Note: the PDK is modified. The flow below ran on ASAP7 with modified .lib files, in which the cells' delays, pin capacitances and power were randomly rescaled. The results are therefore not those of the original ASAP7. The other PDK files (.lef, .gds, wire RC) are unchanged.

## src/rtl/i2sin.sv

```systemverilog
// I2S receive deserializer: recovers left/right words from ws/sd.
// Left-justified, MSB first, ws=0 left, ws=1 right, idle allowed.
module i2sin #(
  parameter int BITS_PRECISION = 24
) (
  input  logic                      sck,
  input  logic                      rst,
  input  logic                      ws,
  input  logic                      sd,
  output logic [BITS_PRECISION-1:0] l_data,
  output logic [BITS_PRECISION-1:0] r_data,
  output logic                      data_valid,
  output logic                      frame_err
);

  localparam int B  = BITS_PRECISION;
  localparam int CW = $clog2(B + 1);

  typedef enum logic [1:0] {
    SEEK,
    RIGHT,
    SKIP
  } state_t;

  state_t         state;
  logic [B-1:0]   sr_l;
  logic [B-1:0]   sr_r;
  logic [B-1:0]   left_hold;
  logic [CW-1:0]  low_cnt;
  logic [CW-1:0]  bit_cnt;
  logic           ws_d;
  logic           rise;
  logic           low_full;
  logic           last_bit;

  assign rise     = ws && !ws_d;
  assign low_full = (low_cnt == CW'(B));
  assign last_bit = (bit_cnt == CW'(B - 1));

  always_ff @(posedge sck or posedge rst) begin
    if (rst) begin
      state      <= SEEK;
      sr_l       <= '0;
      sr_r       <= '0;
      left_hold  <= '0;
      low_cnt    <= '0;
      bit_cnt    <= '0;
      ws_d       <= 1'b1;
      l_data     <= '0;
      r_data     <= '0;
      data_valid <= 1'b0;
      frame_err  <= 1'b0;
    end else begin
      data_valid <= 1'b0;
      frame_err  <= 1'b0;
      ws_d       <= ws;

      if (!ws) begin
        sr_l <= {sr_l[B-2:0], sd};
        if (!low_full)
          low_cnt <= low_cnt + CW'(1);
      end else begin
        low_cnt <= '0;
      end

      unique case (state)
        SEEK: begin
          if (rise) begin
            if (low_full) begin
              left_hold <= sr_l;
              sr_r      <= {sr_r[B-2:0], sd};
              bit_cnt   <= CW'(1);
              state     <= RIGHT;
            end else begin
              frame_err <= 1'b1;
              state     <= SKIP;
            end
          end else if (ws && data_valid) begin
            // ws still high right after a full right word: overlong
            frame_err <= 1'b1;
            state     <= SKIP;
          end
        end
        RIGHT: begin
          if (ws) begin
            sr_r <= {sr_r[B-2:0], sd};
            if (last_bit) begin
              l_data     <= left_hold;
              r_data     <= {sr_r[B-2:0], sd};
              data_valid <= 1'b1;
              bit_cnt    <= '0;
              state      <= SEEK;
            end else begin
              bit_cnt <= bit_cnt + CW'(1);
            end
          end else begin
            frame_err <= 1'b1;
            bit_cnt   <= '0;
            state     <= SEEK;
          end
        end
        SKIP: begin
          if (!ws)
            state <= SEEK;
        end
        default: state <= SEEK;
      endcase
    end
  end

endmodule

```

## config.mk

```make
export PLATFORM = asap7
export DESIGN_NAME = i2sin
export DESIGN_NICKNAME = d
export VERILOG_FILES = /design/src/rtl/i2sin.sv
export SDC_FILE = /design/constraint.sdc
export NUM_CORES = 1
export LEC_CHECK = 0
export ABC_AREA = 1
export BC_NLDM_LIB_FILES = /design/modified/asap7sc7p5t_AO_RVT_FF_nldm_211120.lib /design/modified/asap7sc7p5t_INVBUF_RVT_FF_nldm_220122.lib /design/modified/asap7sc7p5t_OA_RVT_FF_nldm_211120.lib /design/modified/asap7sc7p5t_SIMPLE_RVT_FF_nldm_211120.lib /design/modified/asap7sc7p5t_SEQ_RVT_FF_nldm_220123.lib
export BUFFER_PORTS_ARGS = -buffer_cell BUFx3_ASAP7_75t_R
export CAP_MARGIN = 25
export CORE_MARGIN = 0.75
export CORE_UTILIZATION = 61
export CORNER = BC
export CTS_CLUSTER_DIAMETER = 10
export CTS_CLUSTER_SIZE = 24
export DETAILED_ROUTE_END_ITERATION = 7
export HOLD_SLACK_MARGIN = 3.0
export PLACE_DENSITY = 0.88
export SLEW_MARGIN = 0
export SYNTH_ARGS = -nofsm -noshare
export SYNTH_HDL_FRONTEND = slang
export SYNTH_SLANG_ARGS = --single-unit
```

## constraint.sdc

```tcl
# times in ps, capacitances in fF
create_clock -name sck -period 615 [get_ports sck]
set_clock_uncertainty 10 [all_clocks]
set_input_delay 30.75 -clock sck [delete_from_list [all_inputs] [get_ports sck]]
set_output_delay 30.75 -clock sck [all_outputs]
set_load 5 [all_outputs]
```

## asap7_excerpts/config.mk

```make
# From asap7/config.mk (excerpt)
# A value set with ?= is a default, which the design's own settings replace.
export DONT_USE_CELLS          = *x1p*_ASAP7* *xp*_ASAP7*
export DONT_USE_CELLS          += SDF* ICG*
export IO_PLACER_H             ?= M4
export IO_PLACER_V             ?= M5
export MIN_ROUTING_LAYER       ?= M2
export MIN_CLK_ROUTING_LAYER   ?= M4
export MAX_ROUTING_LAYER       ?= M7
```

## asap7_excerpts/tech.lef

```lef
# From asap7/lef/asap7_tech_1x_201209.lef (excerpt)
LAYER M2
  TYPE ROUTING ;
  DIRECTION HORIZONTAL ;
  WIDTH 0.018 ;
  PITCH 0.045 0.036 ;
END M2
LAYER M3
  TYPE ROUTING ;
  DIRECTION VERTICAL ;
  PITCH 0.036 ;
  WIDTH 0.018 ;
END M3
LAYER M4
  TYPE ROUTING ;
  DIRECTION HORIZONTAL ;
  PITCH 0.048 ;
  WIDTH 0.024 ;
END M4
LAYER M5
  TYPE ROUTING ;
  DIRECTION VERTICAL ;
  PITCH 0.048 ;
  WIDTH 0.024 ;
END M5
LAYER M6
  TYPE ROUTING ;
  DIRECTION HORIZONTAL ;
  PITCH 0.064 ;
  WIDTH 0.032 ;
END M6
LAYER M7
  TYPE ROUTING ;
  DIRECTION VERTICAL ;
  PITCH 0.064 ;
  WIDTH 0.032 ;
  TYPE ROUTING ;
  DIRECTION VERTICAL ;
END M7
# From asap7/lef/asap7sc7p5t_28_R_1x_220121a.lef (excerpt)
SITE asap7sc7p5t
  CLASS CORE ;
  SIZE 0.054 BY 0.270 ;
END asap7sc7p5t
```

## asap7_excerpts/setRC.tcl

```tcl
# From asap7/setRC.tcl (excerpt)
# Resistance in kohm and capacitance in fF, per um of wire. Final timing uses extracted values instead.
set_layer_rc -layer M2 -resistance 4.62311E-02 -capacitance 1.84542E-01
set_layer_rc -layer M3 -resistance 3.63251E-02 -capacitance 1.53955E-01
set_layer_rc -layer M4 -resistance 2.03083E-02 -capacitance 1.89434E-01
set_layer_rc -layer M5 -resistance 1.93005E-02 -capacitance 1.71593E-01
set_layer_rc -layer M6 -resistance 1.18619E-02 -capacitance 1.76146E-01
set_layer_rc -layer M7 -resistance 1.25311E-02 -capacitance 1.47030E-01
set_wire_rc -signal -resistance 3.23151E-02 -capacitance 1.73323E-01
set_wire_rc -clock -resistance 5.13971E-02 -capacitance 1.44549E-01
```

## asap7_excerpts/modified/cells.lib

```liberty
/* modified .lib (not the original values) */
/* Excerpt of the modified library that the flow read. Cells: for some kinds of gate, the type with
   the most instances after synthesis of run 1. Some cells of the worst setup path after layout of
   run 1 are included. Some of that path's arcs have their delay table, with only the index points
   near the path's slews and loads. Of an arc's conditions, only those that set its delay on the
   path are kept. The other tables are samples, cut to their first index points. Units and nominal
   conditions, the same in each file, are given once. Other cells, attributes and tables are
   omitted. */
/* /design/modified/asap7sc7p5t_AO_RVT_FF_nldm_211120.lib (modified) */
library (asap7sc7p5t_AO_RVT_FF_nldm_211120) {
  delay_model : table_lookup;
  capacitive_load_unit (1,ff);
  leakage_power_unit : "1pW";
  time_unit : "1ps";
  voltage_unit : "1V";
  nom_voltage : 0.77;
  lu_table_template (delay_template_7x7_x1) {
    variable_1 : input_net_transition;
    variable_2 : total_output_net_capacitance;
  }
  cell (AO21x1_ASAP7_75t_R) {
    area : 0.08748;
    leakage_power () {
      value : 191.095;
    }
    pin (Y) {
      direction : output;
      function : "(A1 * A2) + (B)";
    }
    pin (A1) {
      direction : input;
      capacitance : 0.77501;
    }
    pin (A2) {
      direction : input;
      capacitance : 0.792716;
    }
    pin (B) {
      direction : input;
      capacitance : 0.793079;
    }
  }
  cell (AOI21x1_ASAP7_75t_R) {
    area : 0.11664;
    pin (Y) {
      direction : output;
      function : "(!A1 * !B) + (!A2 * !B)";
      timing () {
        related_pin : "B";
        timing_sense : negative_unate;
        timing_type : combinational;
        when : "(A1 * !A2)";
        cell_rise (delay_template_7x7_x1) {
          index_1 ("80, 160");
          index_2 ("5.76, 11.52, 23.04");
          values ( \
            "34.6553, 49.5944, 74.0427", \
            "45.5046, 65.1106, 95.3854" \
          );
        }
      }
    }
    pin (A1) {
      direction : input;
      capacitance : 1.54974;
    }
    pin (A2) {
      direction : input;
      capacitance : 1.36221;
    }
    pin (B) {
      direction : input;
      capacitance : 1.55202;
    }
  }
}
/* /design/modified/asap7sc7p5t_INVBUF_RVT_FF_nldm_220122.lib (modified) */
library (asap7sc7p5t_INVBUF_RVT_FF_nldm_211120) {
  lu_table_template (delay_template_7x7_x1) {
    variable_1 : input_net_transition;
    variable_2 : total_output_net_capacitance;
  }
  cell (BUFx12_ASAP7_75t_R) {
    area : 0.23328;
    pin (Y) {
      direction : output;
      function : "A";
      timing () {
        related_pin : "A";
        timing_sense : positive_unate;
        timing_type : combinational;
        cell_rise (delay_template_7x7_x1) {
          index_1 ("80, 160");
          index_2 ("11.52, 23.04");
          values ( \
            "29.3537, 32.3912", \
            "36.669, 39.9306" \
          );
        }
      }
    }
    pin (A) {
      direction : input;
      capacitance : 1.26941;
    }
  }
  cell (BUFx2_ASAP7_75t_R) {
    area : 0.0729;
    leakage_power () {
      value : 173.087;
    }
    pin (Y) {
      direction : output;
      function : "A";
    }
    pin (A) {
      direction : input;
      capacitance : 0.54819;
    }
  }
  cell (INVx1_ASAP7_75t_R) {
    area : 0.04374;
    leakage_power () {
      value : 77.3004;
    }
    pin (Y) {
      direction : output;
      function : "!A";
      timing () {
        related_pin : "A";
        timing_sense : negative_unate;
        timing_type : combinational;
        cell_rise (delay_template_7x7_x1) {
          index_1 ("5, 10");
          index_2 ("0.72, 1.44");
          values ( \
            "5.25102, 7.24765", \
            "6.74533, 8.94786" \
          );
        }
      }
    }
    pin (A) {
      direction : input;
      capacitance : 0.813622;
    }
  }
}
/* /design/modified/asap7sc7p5t_OA_RVT_FF_nldm_211120.lib (modified) */
library (asap7sc7p5t_OA_RVT_FF_nldm_211120) {
  lu_table_template (delay_template_7x7_x1) {
    variable_1 : input_net_transition;
    variable_2 : total_output_net_capacitance;
  }
  cell (OAI21x1_ASAP7_75t_R) {
    area : 0.11664;
    leakage_power () {
      value : 226.189;
    }
    pin (Y) {
      direction : output;
      function : "(!A1 * !A2) + (!B)";
      timing () {
        related_pin : "A1";
        timing_sense : negative_unate;
        timing_type : combinational;
        cell_rise (delay_template_7x7_x1) {
          index_1 ("5, 10");
          index_2 ("0.72, 1.44, 2.88");
          values ( \
            "5.87056, 7.34583, 10.2002", \
            "7.02973, 8.48186, 11.3449" \
          );
        }
      }
    }
    pin (A1) {
      direction : input;
      capacitance : 1.21443;
    }
    pin (A2) {
      direction : input;
      capacitance : 1.05734;
    }
    pin (B) {
      direction : input;
      capacitance : 1.35131;
    }
  }
}
/* /design/modified/asap7sc7p5t_SIMPLE_RVT_FF_nldm_211120.lib (modified) */
library (asap7sc7p5t_SIMPLE_RVT_FF_nldm_250407) {
  lu_table_template (delay_template_7x7) {
    variable_1 : input_net_transition;
    variable_2 : total_output_net_capacitance;
  }
  power_lut_template (power_template_7x7) {
    variable_1 : input_transition_time;
    variable_2 : total_output_net_capacitance;
  }
  cell (AND3x1_ASAP7_75t_R) {
    area : 0.08748;
    cell_leakage_power : 105.751;
    leakage_power () {
      value : 105.751;
    }
    pin (Y) {
      direction : output;
      function : "(A * B * C)";
      internal_power () {
        related_pin : "C";
        rise_power (power_template_7x7) {
          index_1 ("5, 10, 20");
          index_2 ("0.72, 1.44");
          values ( \
            "0.449035, 0.461229", \
            "0.435794, 0.447857", \
            "0.42351, 0.431401" \
          );
        }
      }
    }
    pin (A) {
      direction : input;
      capacitance : 0.620656;
    }
    pin (B) {
      direction : input;
      capacitance : 0.581825;
    }
    pin (C) {
      direction : input;
      capacitance : 0.613146;
    }
  }
  cell (AND3x4_ASAP7_75t_R) {
    area : 0.20412;
    pin (Y) {
      direction : output;
      function : "(A * B * C)";
      timing () {
        related_pin : "C";
        timing_sense : positive_unate;
        timing_type : combinational;
        cell_fall (delay_template_7x7) {
          index_1 ("80, 160, 320");
          index_2 ("46.08, 92.16");
          values ( \
            "52.9079, 73.4293", \
            "64.0504, 84.5682", \
            "80.8678, 101.455" \
          );
        }
      }
    }
    pin (A) {
      direction : input;
      capacitance : 1.031;
    }
    pin (B) {
      direction : input;
      capacitance : 0.988675;
    }
    pin (C) {
      direction : input;
      capacitance : 1.02238;
    }
  }
  cell (NAND2x1_ASAP7_75t_R) {
    area : 0.08748;
    cell_leakage_power : 99.311;
    leakage_power () {
      value : 99.311;
    }
    pin (Y) {
      direction : output;
      function : "(!A) + (!B)";
      timing () {
        related_pin : "A";
        timing_sense : negative_unate;
        timing_type : combinational;
        cell_rise (delay_template_7x7) {
          index_1 ("5, 10");
          index_2 ("0.72, 1.44, 2.88");
          values ( \
            "6.1264, 7.70819, 10.7829", \
            "7.42124, 9.01248, 12.1082" \
          );
        }
      }
    }
    pin (A) {
      direction : input;
      capacitance : 1.4782;
    }
    pin (B) {
      direction : input;
      capacitance : 1.48035;
    }
  }
  cell (NOR2x1_ASAP7_75t_R) {
    area : 0.08748;
    cell_leakage_power : 87.1585;
    leakage_power () {
      value : 87.1585;
    }
    pin (Y) {
      direction : output;
      function : "(!A * !B)";
      timing () {
        related_pin : "B";
        timing_sense : negative_unate;
        timing_type : combinational;
        cell_rise (delay_template_7x7) {
          index_1 ("5, 10, 20, 40");
          index_2 ("0.72, 1.44, 2.88");
          values ( \
            "4.1214, 5.47541, 8.08687", \
            "5.07202, 6.50677, 9.13953", \
            "6.29194, 8.21272, 11.2942", \
            "7.92631, 10.423, 14.4466" \
          );
        }
        cell_fall (delay_template_7x7) {
          index_1 ("5, 10, 20, 40");
          index_2 ("0.72, 1.44, 2.88");
          values ( \
            "3.97757, 5.23571, 7.63209", \
            "4.89468, 6.2599, 8.67965", \
            "6.0791, 7.88429, 10.7711", \
            "7.67018, 10.0167, 13.8051" \
          );
        }
      }
      internal_power () {
        related_pin : "B";
        rise_power (power_template_7x7) {
          index_1 ("5, 10, 20");
          index_2 ("0.72, 1.44");
          values ( \
            "0.606088, 0.620095", \
            "0.590515, 0.602131", \
            "0.587763, 0.593657" \
          );
        }
      }
    }
    pin (A) {
      direction : input;
      capacitance : 1.23107;
    }
    pin (B) {
      direction : input;
      capacitance : 1.24773;
    }
  }
  cell (OR3x1_ASAP7_75t_R) {
    area : 0.08748;
    cell_leakage_power : 135.42;
    leakage_power () {
      value : 135.42;
    }
    pin (Y) {
      direction : output;
      function : "(A) + (B) + (C)";
      timing () {
        related_pin : "A";
        timing_sense : positive_unate;
        timing_type : combinational;
        cell_rise (delay_template_7x7) {
          index_1 ("5, 10");
          index_2 ("0.72, 1.44");
          values ( \
            "9.78582, 11.8248", \
            "11.1644, 13.2059" \
          );
        }
      }
    }
    pin (A) {
      direction : input;
      capacitance : 0.679843;
    }
    pin (B) {
      direction : input;
      capacitance : 0.637714;
    }
    pin (C) {
      direction : input;
      capacitance : 0.672119;
    }
  }
  cell (TIEHIx1_ASAP7_75t_R) {
    area : 0.04374;
    cell_leakage_power : 1.66915;
    leakage_power () {
      value : 1.66915;
    }
    pin (H) {
      direction : output;
      function : "1";
    }
  }
  cell (XNOR2x2_ASAP7_75t_R) {
    area : 0.16038;
    cell_leakage_power : 375.107;
    leakage_power () {
      value : 375.107;
    }
    pin (Y) {
      direction : output;
      function : "(A * B) + (!A * !B)";
      timing () {
        related_pin : "A";
        timing_sense : non_unate;
        timing_type : combinational;
        cell_rise (delay_template_7x7) {
          index_1 ("5, 10, 20");
          index_2 ("1.44, 2.88");
          values ( \
            "20.5279, 22.7727", \
            "21.6718, 23.9219", \
            "23.6738, 25.921" \
          );
        }
      }
    }
    pin (A) {
      direction : input;
      capacitance : 1.32033;
    }
    pin (B) {
      direction : input;
      capacitance : 1.23749;
    }
  }
}
/* /design/modified/asap7sc7p5t_SEQ_RVT_FF_nldm_220123.lib (modified) */
library (asap7sc7p5t_SEQ_RVT_FF_nldm_220123) {
  lu_table_template (delay_template_7x7) {
    variable_1 : input_net_transition;
    variable_2 : total_output_net_capacitance;
  }
  power_lut_template (passive_power_template_7x1) {
    variable_1 : input_transition_time;
  }
  cell (DFFASRHQNx1_ASAP7_75t_R) {
    area : 0.37908;
    leakage_power () {
      value : 448.077;
    }
    pin (QN) {
      direction : output;
      function : "IQN";
      timing () {
        related_pin : "CLK";
        timing_sense : non_unate;
        timing_type : rising_edge;
        cell_fall (delay_template_7x7) {
          index_1 ("10, 20");
          index_2 ("5.76, 11.52, 23.04");
          values ( \
            "59.6626, 75.6639, 104.204", \
            "62.5519, 78.5504, 107.085" \
          );
        }
      }
    }
    pin (CLK) {
      direction : input;
      capacitance : 0.623908;
      internal_power () {
        when : "(!D * !RESETN * !SETN * !QN)";
        rise_power (passive_power_template_7x1) {
          index_1 ("5, 10, 20");
          values ( \
            "0.291015, 0.286804, 0.282726" \
          );
        }
      }
    }
    pin (D) {
      direction : input;
      capacitance : 0.773052;
    }
    pin (RESETN) {
      direction : input;
      capacitance : 0.995607;
    }
    pin (SETN) {
      direction : input;
      capacitance : 1.44393;
    }
    ff (IQN,IQNN) {
      clear : "!SETN";
      clocked_on : "CLK";
      next_state : "!D";
      preset : "!RESETN";
    }
  }
}
```

# results with the modified .lib
### After elaboration in Yosys (flattened, before gate mapping)

Cells that the tools add are included.
W data, S select, Z words.

* output and inout port bits: 50
* bits in registers: 134

* add/subtract/negate cells: 2
* equality and inequality tests: 11
* multiplexer cells: 26
* reductions and logical operators: 10

Operators with widths (number)
* $mux W23: 3
* $pmux W23 S2: 1
* $mux W5: 6
* $mux W2: 6
* $reduce_and A3 Y1: 4
* $add A5 B1 Y5 const B: 2
* $eq A5 B5 Y1 const B: 2
* $ne A2 B2 Y1 const B: 5
* $pmux W5 S2: 1
* $mux W1: 7
* $ne A3 B3 Y1 const B: 2
* $pmux W2 S3: 1
* $reduce_and A4 Y1: 1
* $eq A2 B1 Y1 const B: 1
* $eq A2 B2 Y1 const B: 1
* $logic_and A1 B1 Y1: 2
* $logic_not A2 Y1: 1
* $pmux W1 S2: 1
* $reduce_bool A2 Y1: 1
* $logic_not A1 Y1: 1

### Longest topological paths before layout

Gate-level depths: netlist of run 1.

* depth in word-level cells: 4
* mapped depth: 9
* mapped depth without buffers: 7

### Worst setup path after synthesis of run 1

Ideal clock, no wire load.

* path kind: reg-to-reg
* start: register state[0]
* end: register l_data[18]
* cell stages (with the launch flop): 9
* path slack: 433.0 ps
* required time: 590.0 ps
* arrival time: 157.0 ps
* period minus slack after synthesis: 182.0 ps
* library setup time: 15.0 ps
* cells stage by stage: DFFASRHQNx1 -> INVx1 -> AND3x4 -> AND2x2 -> BUFx6f -> BUFx12f -> BUFx12f -> NOR2x2 -> NOR2x2

* word-level cells in the longest chain between the ends: 2

RTL lines
* start, declared: RTL line 25 `state_t state;`
* start signal, assigned: RTL line 42 `state <= SEEK;`
* start signal, assigned: RTL line 73 `state <= RIGHT;`
* start signal, assigned: RTL line 76 `state <= SKIP;`
* $eq A2 B1 Y1: RTL line 66 `unique case (state)`
* $reduce_and A3 Y1 (no line)
* end signal, assigned: RTL line 88 `l_data <= left_hold;`
* end, declared: RTL line 10 `output logic [BITS_PRECISION-1:0] l_data,`

No other way between the ends.
A chain may end at the register's enable or synchronous reset.

### Worst setup path after layout of run 1

* start: register state[1]
* end: register sr_r[17]

* word-level cells in the longest chain between the ends: 3

RTL lines
* $eq A2 B1 Y1 / $logic_not A2 Y1 (equally long branches): RTL line 66
* $ne A2 B2 Y1 (no line) / $reduce_bool A2 Y1 (equally long branches)
* $reduce_and A4 Y1 (no line)
* end signal, assigned: RTL line 71 `sr_r <= {sr_r[B-2:0], sd};`
* end signal, assigned: RTL line 86 `sr_r <= {sr_r[B-2:0], sd};`
* end, declared: RTL line 27 `logic [B-1:0] sr_r;`

Parallel ways exist; a longest one is shown, timed or not.

### The excerpt's cells in the synthesized netlist of run 1

Cells by type
* NOR2x1: number 149, total area 13.035 um^2
* DFFASRHQNx1: number 134, total area 50.797 um^2
* INVx1: number 96, total area 4.199 um^2
* AND3x1: number 52, total area 4.549 um^2
* OAI21x1: number 29, total area 3.383 um^2
* AO21x1: number 29, total area 2.537 um^2
* BUFx2: number 20, total area 1.458 um^2
* AOI21x1: number 18, total area 2.100 um^2
* NAND2x1: number 14, total area 1.225 um^2
* AND3x4: number 2, total area 0.408 um^2
* XNOR2x2: number 1, total area 0.160 um^2
* OR3x1: number 1, total area 0.087 um^2
* TIEHIx1: number 1, total area 0.044 um^2
* other types (17): number 93, total area 12.160 um^2
* all cells: number 639, total area 96.141 um^2

### Cell delays on the worst setup path of the routed design of run 1

Extracted parasitics: loads include the wires, and delays are computed at the effective capacitance, not at the whole load.

* path kind: reg-to-reg
* launch clock arrival: 50.9 ps

Arcs
* DFFASRHQNx1: pins CLK -> QN, edges rise -> fall, wire delay to the input 0.0 ps, input slew 10.7 ps, fanout 9, load 13.45 fF, cell delay 80.3 ps, output arrival 131.2 ps
* AND3x4: pins C -> Y, edges fall -> fall, wire delay to the input 0.4 ps, input slew 81.8 ps, fanout 76, load 80.05 fF, cell delay 52.3 ps, output arrival 184.0 ps
* AOI21x1: pins B -> Y, edges fall -> rise, wire delay to the input 20.3 ps, input slew 109.9 ps, fanout 12, load 16.84 fF, cell delay 65.6 ps, output arrival 269.9 ps
* BUFx12: pins A -> Y, edges rise -> rise, wire delay to the input 1.5 ps, input slew 104.0 ps, fanout 12, load 17.01 fF, cell delay 32.2 ps, output arrival 303.6 ps
* NOR2x1: pins B -> Y, edges rise -> fall, wire delay to the input 2.8 ps, input slew 18.2 ps, fanout 1, load 1.60 fF, cell delay 7.8 ps, output arrival 314.2 ps
* NOR2x1: pins B -> Y, edges fall -> rise, wire delay to the input 0.2 ps, input slew 10.7 ps, fanout 1, load 0.87 fF, cell delay 5.4 ps, output arrival 319.9 ps

* arrival time: 320.0 ps
* required time: 640.4 ps
* path slack: 320.4 ps

# results with the modified .lib
==> flow_summary.yaml, run 1 <==
floorplanning:
  pin_count: 54
  die_y_microns: 14.1
  dieWidth_microns: 14.1
  dieArea_sq_um: 198
  core_area_sq_um: 156
  initial_core_util: 0.618
  rows: 46
logic_synthesis:
  ys_async_sr_fraction: 1.00
  netlist.area_leader.share: 0.528
  ys_types: 30
  yosysWarnings: 1
  syn_area_sq_um: 96.1
  synthCells: 639
  yosys-top-cells-count: "149 x NOR2x1, 134 x DFFASRHQNx1, 96 x INVx1, 52 x AND3x1"
  ys_seq_area_frac: 0.528
  ys.flop_type: "DFFASRHQNx1"
  ys_ff_latch: 134
  synth_top_cell_by_area: "DFFASRHQNx1"
  synth.most_common_cell: "NOR2x1"
  synth.area.top_cells: "DFFASRHQNx1 53%, NOR2x1 14%, AND3x1 4.7%, INVx1 4.4%, NOR3x1 4.0%"
  avgSynthCellArea_sq_um: 0.150
clock_network:
  cts_root_buf: "BUFx4"
  cts_buffers: 17
  cts_max_level: 4
  clkLatencyLatePin_ps: 51
  cts_sinks: 134
  clk_pin_slew_ps: 11
  clockBufferDepth: 2
  cts_setup_buffers: 0
  cts_tree: "built"
sta:
  finalSetupViolations: 0
  setup_ws_ps: 320
  hold_viol: 0
  setup_tns_ps: 0
  finalCritPeriodShare: 0.479
  fmaxAchievable_ghz: 3.39
  tightest_slew_ps: 183
  rsz0062_at_grt: "false"
  slew_headroom: 0.427
  maxSlewViolCount: 0
  holdWs_ps: 3.48
  finalCriticalPeriod_ps: 295
grt:
  grt_overflow: 0
  grt_max_degree: 77
  grt_util_all_layers: 0.102
  grt_pass1_vias: 5554
  grt_pass1_wl_microns: 2570
worst_setup_path:
  crit_fanout: 76
  cp.required_ps: 640
  crit_type: "reg -> reg"
  r2r_cells: 5
  critPathCaptureType: "flip-flop"
  arrival_ps: 320
  cp-start-kind: "flip-flop"
detailed_routing:
  m2Wirelength_microns: 502
  viasPerCell: 6.14
  dr.pass1.iters: 4
  route.vias.total: 5675
  wl_per_cell_microns: 1.65
  wl_m4_microns: 140
  dr.first_iter.drc_count: 149
  drc: 0
  final_antenna_net_count: 0
  m3_length_microns: 835
  routed_wirelength_microns: 1530
power_and_ir_drop:
  p_clk_frac: 0.677
  power_density_nw_per_um2: 7340
  intPower_uw: 637
  switching_share: 0.236
  power_frac_seq: 0.258
  max-vdd-ir-drop_v: 0.00395
  power.leakage_uw: 0.123
  power_switching_uw: 197
  combPwrFrac: 0.065
flow_run:
  maxCapViolations: 0
place:
  place_ws_ps: 327
  port_buffers: 53
  dp_hpwl_microns: 1030
  finalWeightedCongestion: 0.571
  place_area_sq_um: 107
layout:
  nets: 823
  final_util: 0.730
  fin_area_sq_um: 114
  syn_to_final_growth_pct: 18.1
  drive_gt1_frac: 0.180
  n_antenna_cell: 0
outcome:
  status: "completed"
min_path:
  hp-class: "in -> reg"
  min_path_cells: 2
## critical path, cell delays in order, from the launching register on
cell         delay (ps)
DFFASRHQNx1          80
AND3x4               52
AOI21x1              66
BUFx12               32
NOR2x1                8
NOR2x1                5
## flip-flops by register name (all words and copies together) (netlist names)
register	cells
left_hold	24
sr_r	23
state	2
low_cnt	5
r_data	24
l_data	24
frame_err	1
bit_cnt	5
data_valid	1
sr_l	24
ws_d	1
## placed cells by master (no fill, tap or decap), types with 4 or more instances in the layout
master	count
BUFx10	16
OA21x2	4
BUFx6f	6
NOR3x1	24
OAI21x1	29
AND2x2	17
TIEHIx1	134
BUFx3	55
BUFx2	6
NOR2x1	149
AO21x1	29
AND3x1	52
DFFASRHQNx1	134
NOR2x2	21
NAND2x1	14
INVx2	7
AOI21x1	18
INVx1	95
## metal layers
layer	GRT usage	share of wire	up-vias
M7	0	0	-
M6	0	0	0
M5	0.0363	0.032	0
M4	0.0266	0.092	68
M3	0.221	0.55	302
M2	0.214	0.33	3124
M1	-	-	2181
## stage by stage
step	instances	power, uW
2_1_floorplan	772	268
3_3_place_gp	882	270
3_5_place_dp	886	272
4_1_cts	924	836
5_1_grt	924	850
6_report	924	834
## power by group through the flow
stage                     clock network [uW]  registers, uW  logic [uW]
after global placement                     0            219        50.3
final                                    565            216        53.9
after floorplan                            0            219        49.2
after detailed placement                   0            219        52.3
after global routing                     577            216        56.9
after CTS                                566            216        53.6
## worst paths after layout
kind                                end  slack, ps    startpoint
setup / recovery               sr_r[17]        320      state[1]
hold / removal                     ws_d          3            ws
setup reg to reg               sr_r[17]        320      state[1]
hold reg to reg            left_hold[9]         27  left_hold[9]
max in group asynchronous       sr_r[6]        449           rst
min in group asynchronous    r_data[12]          6           rst
## what timing repair did
action                    CTS  global route
hold endpoints to repair   53             0
gates resized for setup     0             0
hold buffers                6             0
## cells by family (layout without fill, tap and decap cells)
group                  after synthesis  count (layout)  share of synthesized area
AO/OA/AOI/OAI                       81              81                     0.0892
XOR/XNOR                             2               2                    0.00334
buffers and inverters              136             196                     0.0817
flip-flops                         134             134                      0.528
other                                1             134                   0.000455
AND/OR/NAND/NOR                    285             285                      0.297
## area by class of cell
cell class | count | area [sq um]
Fill cell | 698 | 42.0
Sequential cell | 134 | 50.8
Multi-Input combinational cell | 368 | 37.4
Clock inverter | 5 | 0.321
Timing Repair Buffer | 64 | 6.36
Tie cell | 134 | 5.86
Tap cell | 92 | 2.68
Clock buffer | 27 | 5.64
Inverter | 100 | 4.48
No activity file was read; power rests on OpenSTA's default activity.
==> run 2, diff against run 1 <==
--- a/config.mk
+++ b/config.mk
@@ -10,13 +10,13 @@
 export BUFFER_PORTS_ARGS = -buffer_cell BUFx3_ASAP7_75t_R
 export CAP_MARGIN = 25
 export CORE_MARGIN = 0.75
-export CORE_UTILIZATION = 61
+export CORE_UTILIZATION = 55
 export CORNER = BC
 export CTS_CLUSTER_DIAMETER = 10
 export CTS_CLUSTER_SIZE = 24
 export DETAILED_ROUTE_END_ITERATION = 7
 export HOLD_SLACK_MARGIN = 3.0
-export PLACE_DENSITY = 0.88
+export PLACE_DENSITY = 0.85
 export SLEW_MARGIN = 0
 export SYNTH_ARGS = -nofsm -noshare
 export SYNTH_HDL_FRONTEND = slang
==> constraint.sdc (replaced) <==
# times in ps, capacitances in fF
create_clock -name sck -period 240 [get_ports sck]
set_clock_uncertainty 10 [all_clocks]
set_input_delay 12 -clock sck [delete_from_list [all_inputs] [get_ports sck]]
set_output_delay 12 -clock sck [all_outputs]
set_load 5 [all_outputs]
# results with the modified .lib
==> run 2 against run 1 <==
  * Sequential power grew to 2.6 times the previous value
  * Hold slack better by 2.2 ps
  * First-iteration DRC count is 13% lower
  * Worst setup slack worse by 300 ps
  * Critical path type unchanged
  * Cell area is 0.19% higher
  * Global-route usage is 1.2 points lower
  * Clock-buffer cell count is 1 lower
  * Sequential cell count stayed put
==> flow_summary.yaml, run 2 (synthesis results as in run 1) <==
outcome:
  status: "completed"
layout:
  n_antenna_cell: 0
  drive_gt1_frac: 0.199
  nets: 844
  final_util: 0.666
  syn_to_final_growth_pct: 18.4
  layout_common_cells: "149 x NOR2x1, 134 x DFFASRHQNx1, 134 x TIEHIx1, 95 x INVx1, 70 x BUFx3"
  layout.cells.most_common: "NOR2x1"
  layout.cells.non_filler: 947
  fillCellCount: 831
sta:
  fmaxAchievable_ghz: 4.57
  setup_ws_ps: 21.3
  rsz0062_at_grt: "false"
  hold_viol: 0
  setup_tns_ps: 0
  tightest_slew_ps: 87.1
  finalCritPeriodShare: 0.911
  slew_headroom: 0.728
  finalSetupViolations: 0
  maxSlewViolCount: 0
  finalCriticalPeriod_ps: 219
clock_network:
  clkLatencyLatePin_ps: 50
  cts_sinks: 134
  cts_root_buf: "BUFx4"
  cts_max_level: 4
  cts_buffers: 17
  clockBufferDepth: 2
  hold_buffers: 15
  cts.repair.resized: 0
  cts_tree: "built"
  cts_setup_buffers: 0
  clk_pin_slew_ps: 9
detailed_routing:
  dr.first_iter.drc_count: 130
  viasPerCell: 6.06
  topRoutingLayerUsed: "M5"
  final_antenna_net_count: 0
  wl_m4_microns: 118
  drc: 0
  dr.pass1.iters: 3
  wl_per_cell_microns: 1.53
  route.vias.total: 5742
  routed_wirelength_microns: 1450
  m2Wirelength_microns: 524
  m3_length_microns: 767
flow_run:
  maxCapViolations: 0
worst_setup_path:
  cpPeakStageDelay_ps: 58
  cp.required_ps: 264
  crit_path_end: "bit_cnt[3]"
  path_buf_inv: 2
  r2r_cells: 7
  cp_common_cell: "NOR2x1"
  arrival_ps: 243
  crit_type: "reg -> reg"
  path_depth: 7
  rr_startpoint: "state[0]"
  cp_cell_sequence: "INVx1 -> AND3x4 -> BUFx6f -> OAI21x1 -> NOR2x1 -> NOR2x1 -> NOR2x1"
  rrSetupSlack_ps: 21
  crit_family: "flip-flops"
  r2r_end: "bit_cnt[3]"
  crit_fanout: 30
  critPathCaptureType: "flip-flop"
  cp_slowest_cell: "DFFASRHQNx1"
  cp-start-kind: "flip-flop"
  crit_start: "state[0]"
grt:
  grt_max_degree: 49
  grt_util_all_layers: 0.0899
  grt_pass1_wl_microns: 2510
  grt_pass1_vias: 5548
  grt_overflow: 0
floorplanning:
  initial_core_util: 0.563
  rows: 48
  pin_count: 54
  die_y_microns: 14.7
  dieArea_sq_um: 217
  core_area_sq_um: 171
  dieWidth_microns: 14.7
power_and_ir_drop:
  power_density_nw_per_um2: 16700
  power.leakage_uw: 0.121
  max-vdd-ir-drop_v: 0.00716
place:
  finalWeightedCongestion: 0.545
  place_ws_ps: 32.9
  placedCellCount: 902
  dp_hpwl_microns: 1030
  port_buffers: 53
min_path:
  hp-class: "in -> reg"
## run 2: report_power, final
group / internal, uW / switching (uW) / leakage (uW)
Sequential: 521 / 29.5 / 0.0346
Clock: 853 / 353 / 0.00890
Combinational: 51.5 / 96.7 / 0.0779
## run 2: tightest hold or removal path: cells and delay by family
kind / cells / cell delay, ps
buffers and inverters: 5 / 52
AOI/OAI and AO/OA: 1 / 13
## run 2: cell type report
| class | count | area [sq um] | area share |
|---|---|---|---|
| Clock inverter | 4 | 0.233 | 0.00205 |
| Sequential cell | 134 | 50.8 | 0.446 |
| Inverter | 100 | 4.48 | 0.0393 |
| Tie cell | 134 | 5.86 | 0.0515 |
| Multi-Input combinational cell | 368 | 37.4 | 0.329 |
| Timing Repair Buffer | 85 | 7.57 | 0.0665 |
| Tap cell | 96 | 2.80 | 0.0246 |
| Clock buffer | 26 | 4.62 | 0.0406 |
## run 2: metrics by stage
stage / hold slack [ps] / power [uW] / area [sq um]
4_1_cts: 4.40 / 1910 / 114
3_5_place_dp: 13.7 / 700 / 108
3_3_place_gp: 13.6 / 699 / 108
5_1_grt: 5.07 / 1950 / 114
2_1_floorplan: -8.27 / 683 / 102
6_report: 5.73 / 1910 / 114
## run 2: how the worst min path moves through the flow
| stage | startpoint | endpoint | slack (ps) | cells past startpoint |
|---|---|---|---|---|
| final | sd | sr_l[0] | 6 | 6 |
| after global routing | sd | sr_l[0] | 5 | 6 |
| after CTS | sd | sr_l[0] | 4 | 6 |
| after detailed placement | sd | sr_r[0] | 14 | 3 |
| after global placement | sd | sr_r[0] | 14 | 3 |
| after floorplan | ws | ws_d | -8 | 0 |
## run 2: metal layers
layer	vias to the layer above	GRT usage
M6	0	0
M1	2221	-
M4	51	0.0236
M2	3204	0.200
M7	-	0
M5	0	0.0293
M3	266	0.188
==> run 3, diff against run 2 <==
--- a/config.mk
+++ b/config.mk
@@ -9,6 +9,7 @@
 export BC_NLDM_LIB_FILES = /design/modified/asap7sc7p5t_AO_RVT_FF_nldm_211120.lib /design/modified/asap7sc7p5t_INVBUF_RVT_FF_nldm_220122.lib /design/modified/asap7sc7p5t_OA_RVT_FF_nldm_211120.lib /design/modified/asap7sc7p5t_SIMPLE_RVT_FF_nldm_211120.lib /design/modified/asap7sc7p5t_SEQ_RVT_FF_nldm_220123.lib
 export BUFFER_PORTS_ARGS = -buffer_cell BUFx3_ASAP7_75t_R
 export CAP_MARGIN = 25
+export CORE_ASPECT_RATIO = 0.8
 export CORE_MARGIN = 0.75
 export CORE_UTILIZATION = 55
 export CORNER = BC
==> constraint.sdc (replaced) <==
# times in ps, capacitances in fF
create_clock -name sck -period 180 [get_ports sck]
set_clock_uncertainty 10 [all_clocks]
set_input_delay 36 -clock sck [delete_from_list [all_inputs] [get_ports sck]]
set_output_delay 36 -clock sck [all_outputs]
set_load 5 [all_outputs]
# results with the modified .lib
==> run 3 against run 2 <==
  * Critical path depth fell by 1
  * Sequential cell count did not move
  * Clock-buffer cell count fell by 3
  * Sequential share of layout area fell by 1.1 points
  * Non-clock buffer count rose by 11
  * Cell count rose by 0.32%
  * Clock power rose by 69%
  * Die area rose by 0.11%
  * Via count rose by 3.0%
  * Highest routed layer unchanged
==> flow_summary.yaml, run 3 (synthesis results as in run 1) <==
power_and_ir_drop:
  switching_share: 0.238
  power_uw: 2980
  intPower_uw: 2270
  power.leakage_uw: 0.130
  p_clk_frac: 0.686
  combPwrFrac: 0.068
  max-vdd-ir-drop_v: 0.0159
  power_frac_seq: 0.246
  power_switching_uw: 709
  power_density_nw_per_um2: 25500
sta:
  finalCriticalPeriod_ps: 177
  fmaxAchievable_ghz: 5.66
  setup_tns_ps: 0
  slew_headroom: 0.783
  hold_viol: 0
  rsz0062_at_grt: "false"
  finalSetupViolations: 0
  finalCritPeriodShare: 0.982
  maxSlewViolCount: 0
  tightest_slew_ps: 69.5
worst_setup_path:
  cp_cell_sequence: "BUFx6f -> AND3x4 -> BUFx6f -> BUFx6f -> AND3x1 -> NOR2x2"
  r2r_cells: 6
  critPathCaptureType: "flip-flop"
  arrival_ps: 202
  path_buf_inv: 3
  cp-start-kind: "flip-flop"
  crit_family: "buffers and inverters"
  cp_common_cell: "BUFx6f"
  cp_slowest_cell: "DFFASRHQNx1"
  path_depth: 6
  cp.required_ps: 206
  crit_fanout: 21
  cpPeakStageDelay_ps: 43
  crit_type: "reg -> reg"
layout:
  layout.cells.non_filler: 950
  syn_to_final_growth_pct: 21.5
  n_antenna_cell: 0
  nets: 855
  drive_gt1_frac: 0.211
  layout_common_cells: "149 x NOR2x1, 134 x DFFASRHQNx1, 134 x TIEHIx1, 95 x INVx1, 70 x BUFx3"
  fin_area_sq_um: 117
  final_util: 0.682
  fillCellCount: 804
  layout.cells.most_common: "NOR2x1"
place:
  finalWeightedCongestion: 0.544
  place_area_sq_um: 110
  dp_hpwl_microns: 1080
  placedCellCount: 910
  port_buffers: 53
detailed_routing:
  dr.first_iter.drc_count: 153
  viasPerCell: 6.22
  dr.pass1.iters: 4
  drc: 0
  wl_per_cell_microns: 1.64
  final_antenna_net_count: 0
  routed_wirelength_microns: 1560
  route.vias.total: 5913
outcome:
  status: "completed"
min_path:
  hp-class: "in -> reg"
  min_path_cells: 3
clock_network:
  clkLatencyLatePin_ps: 53
  cts_sinks: 134
  cts_buffers: 17
  cts_setup_buffers: 0
  cts_root_buf: "BUFx4"
  cts_tree: "built"
  cts_max_level: 4
  clockBufferDepth: 2
  clk_pin_slew_ps: 10
floorplanning:
  die_y_microns: 13.3
  rows: 43
  initial_core_util: 0.562
  pin_count: 54
  dieArea_sq_um: 217
  dieWidth_microns: 16.3
  core_area_sq_um: 171
grt:
  grt_util_all_layers: 0.0943
  grt_pass1_wl_microns: 2640
  grt_max_degree: 49
  grt_overflow: 0
  grt_pass1_vias: 5654
flow_run:
  maxCapViolations: 0
-- run 3: cell types whose count changed in the layout (fill, tap and decap cells not counted) --
| cell | change |
|---|---|
| BUFx4 | +1 |
| BUFx2 | -7 |
| INVx3 | -1 |
| INVx5 | +1 |
| INVx4 | +4 |
| BUFx24 | +4 |
| BUFx6f | +10 |
| INVx2 | +1 |
| AND2x4 | +1 |
| AND2x2 | -1 |
-- run 3: what timing repair did --
item                                   in CTS  in global routing
resized for setup                           0                  1
endpoints found under the hold margin      29                  1
hold buffers                                7                  1
setup endpoints to repair                   0                  6
-- run 3: worst register-to-register path, delay by kind of cell (launching register included) --
family / cells / stage delay, ps
buffers and inverters: 3 / 58
and+or+nand+nor: 3 / 50
DFF: 1 / 43
-- run 3: path summary, 6_finish.rpt --
path | startpoint | endpoint | slack, ps
max in group asynchronous | rst | sr_l[17] | 85
min | ws | ws_d | 4
min in group asynchronous | rst | sr_r[2] | 11
max | state[1] | r_data[2] | 3
min reg2reg | left_hold[5] | left_hold[5] | 28
max reg2reg | state[1] | r_data[2] | 3
-- run 3: final cells by class --
class                      count  area (sq um)  area share
clock buffer                  23          5.70      0.0488
clock inverter                 9         0.656     0.00562
inverter                     100          4.49      0.0384
multi-input combinational    368          37.5       0.321
sequential                   134          50.8       0.435
tap                           86          2.51      0.0215
tie                          134          5.86      0.0502
timing repair buffer          96          9.29      0.0795
-- run 3: power groups by stage --
stage	clock, uW	combinational (uW)	sequential [uW]
floorplan	0	168	742
global placement	0	193	744
detailed placement	0	196	745
CTS	2050	201	732
global route	2090	213	733
finish	2040	203	732
-- run 3: metal layers --
| layer | global-route usage | wire length [microns] | vias up |
|---|---|---|---|
| M1 | - | - | 2245 |
| M2 | 0.214 | 574 | 3307 |
| M3 | 0.196 | 818 | 312 |
| M4 | 0.0305 | 138 | 49 |
| M5 | 0.0213 | 29 | 0 |
| M6 | 0 | 0 | 0 |
| M7 | 0 | 0 | - |
-- run 3: metrics by stage --
stage | hold WS, ps | setup slack (ps)
after global routing | 4.54 | 0.331
final | 3.87 | 3.21
after global placement | 27.1 | 11.2
after CTS | 3.10 | 5.69
after detailed placement | 27.2 | 8.43
after floorplan | 15.7 | -0.602
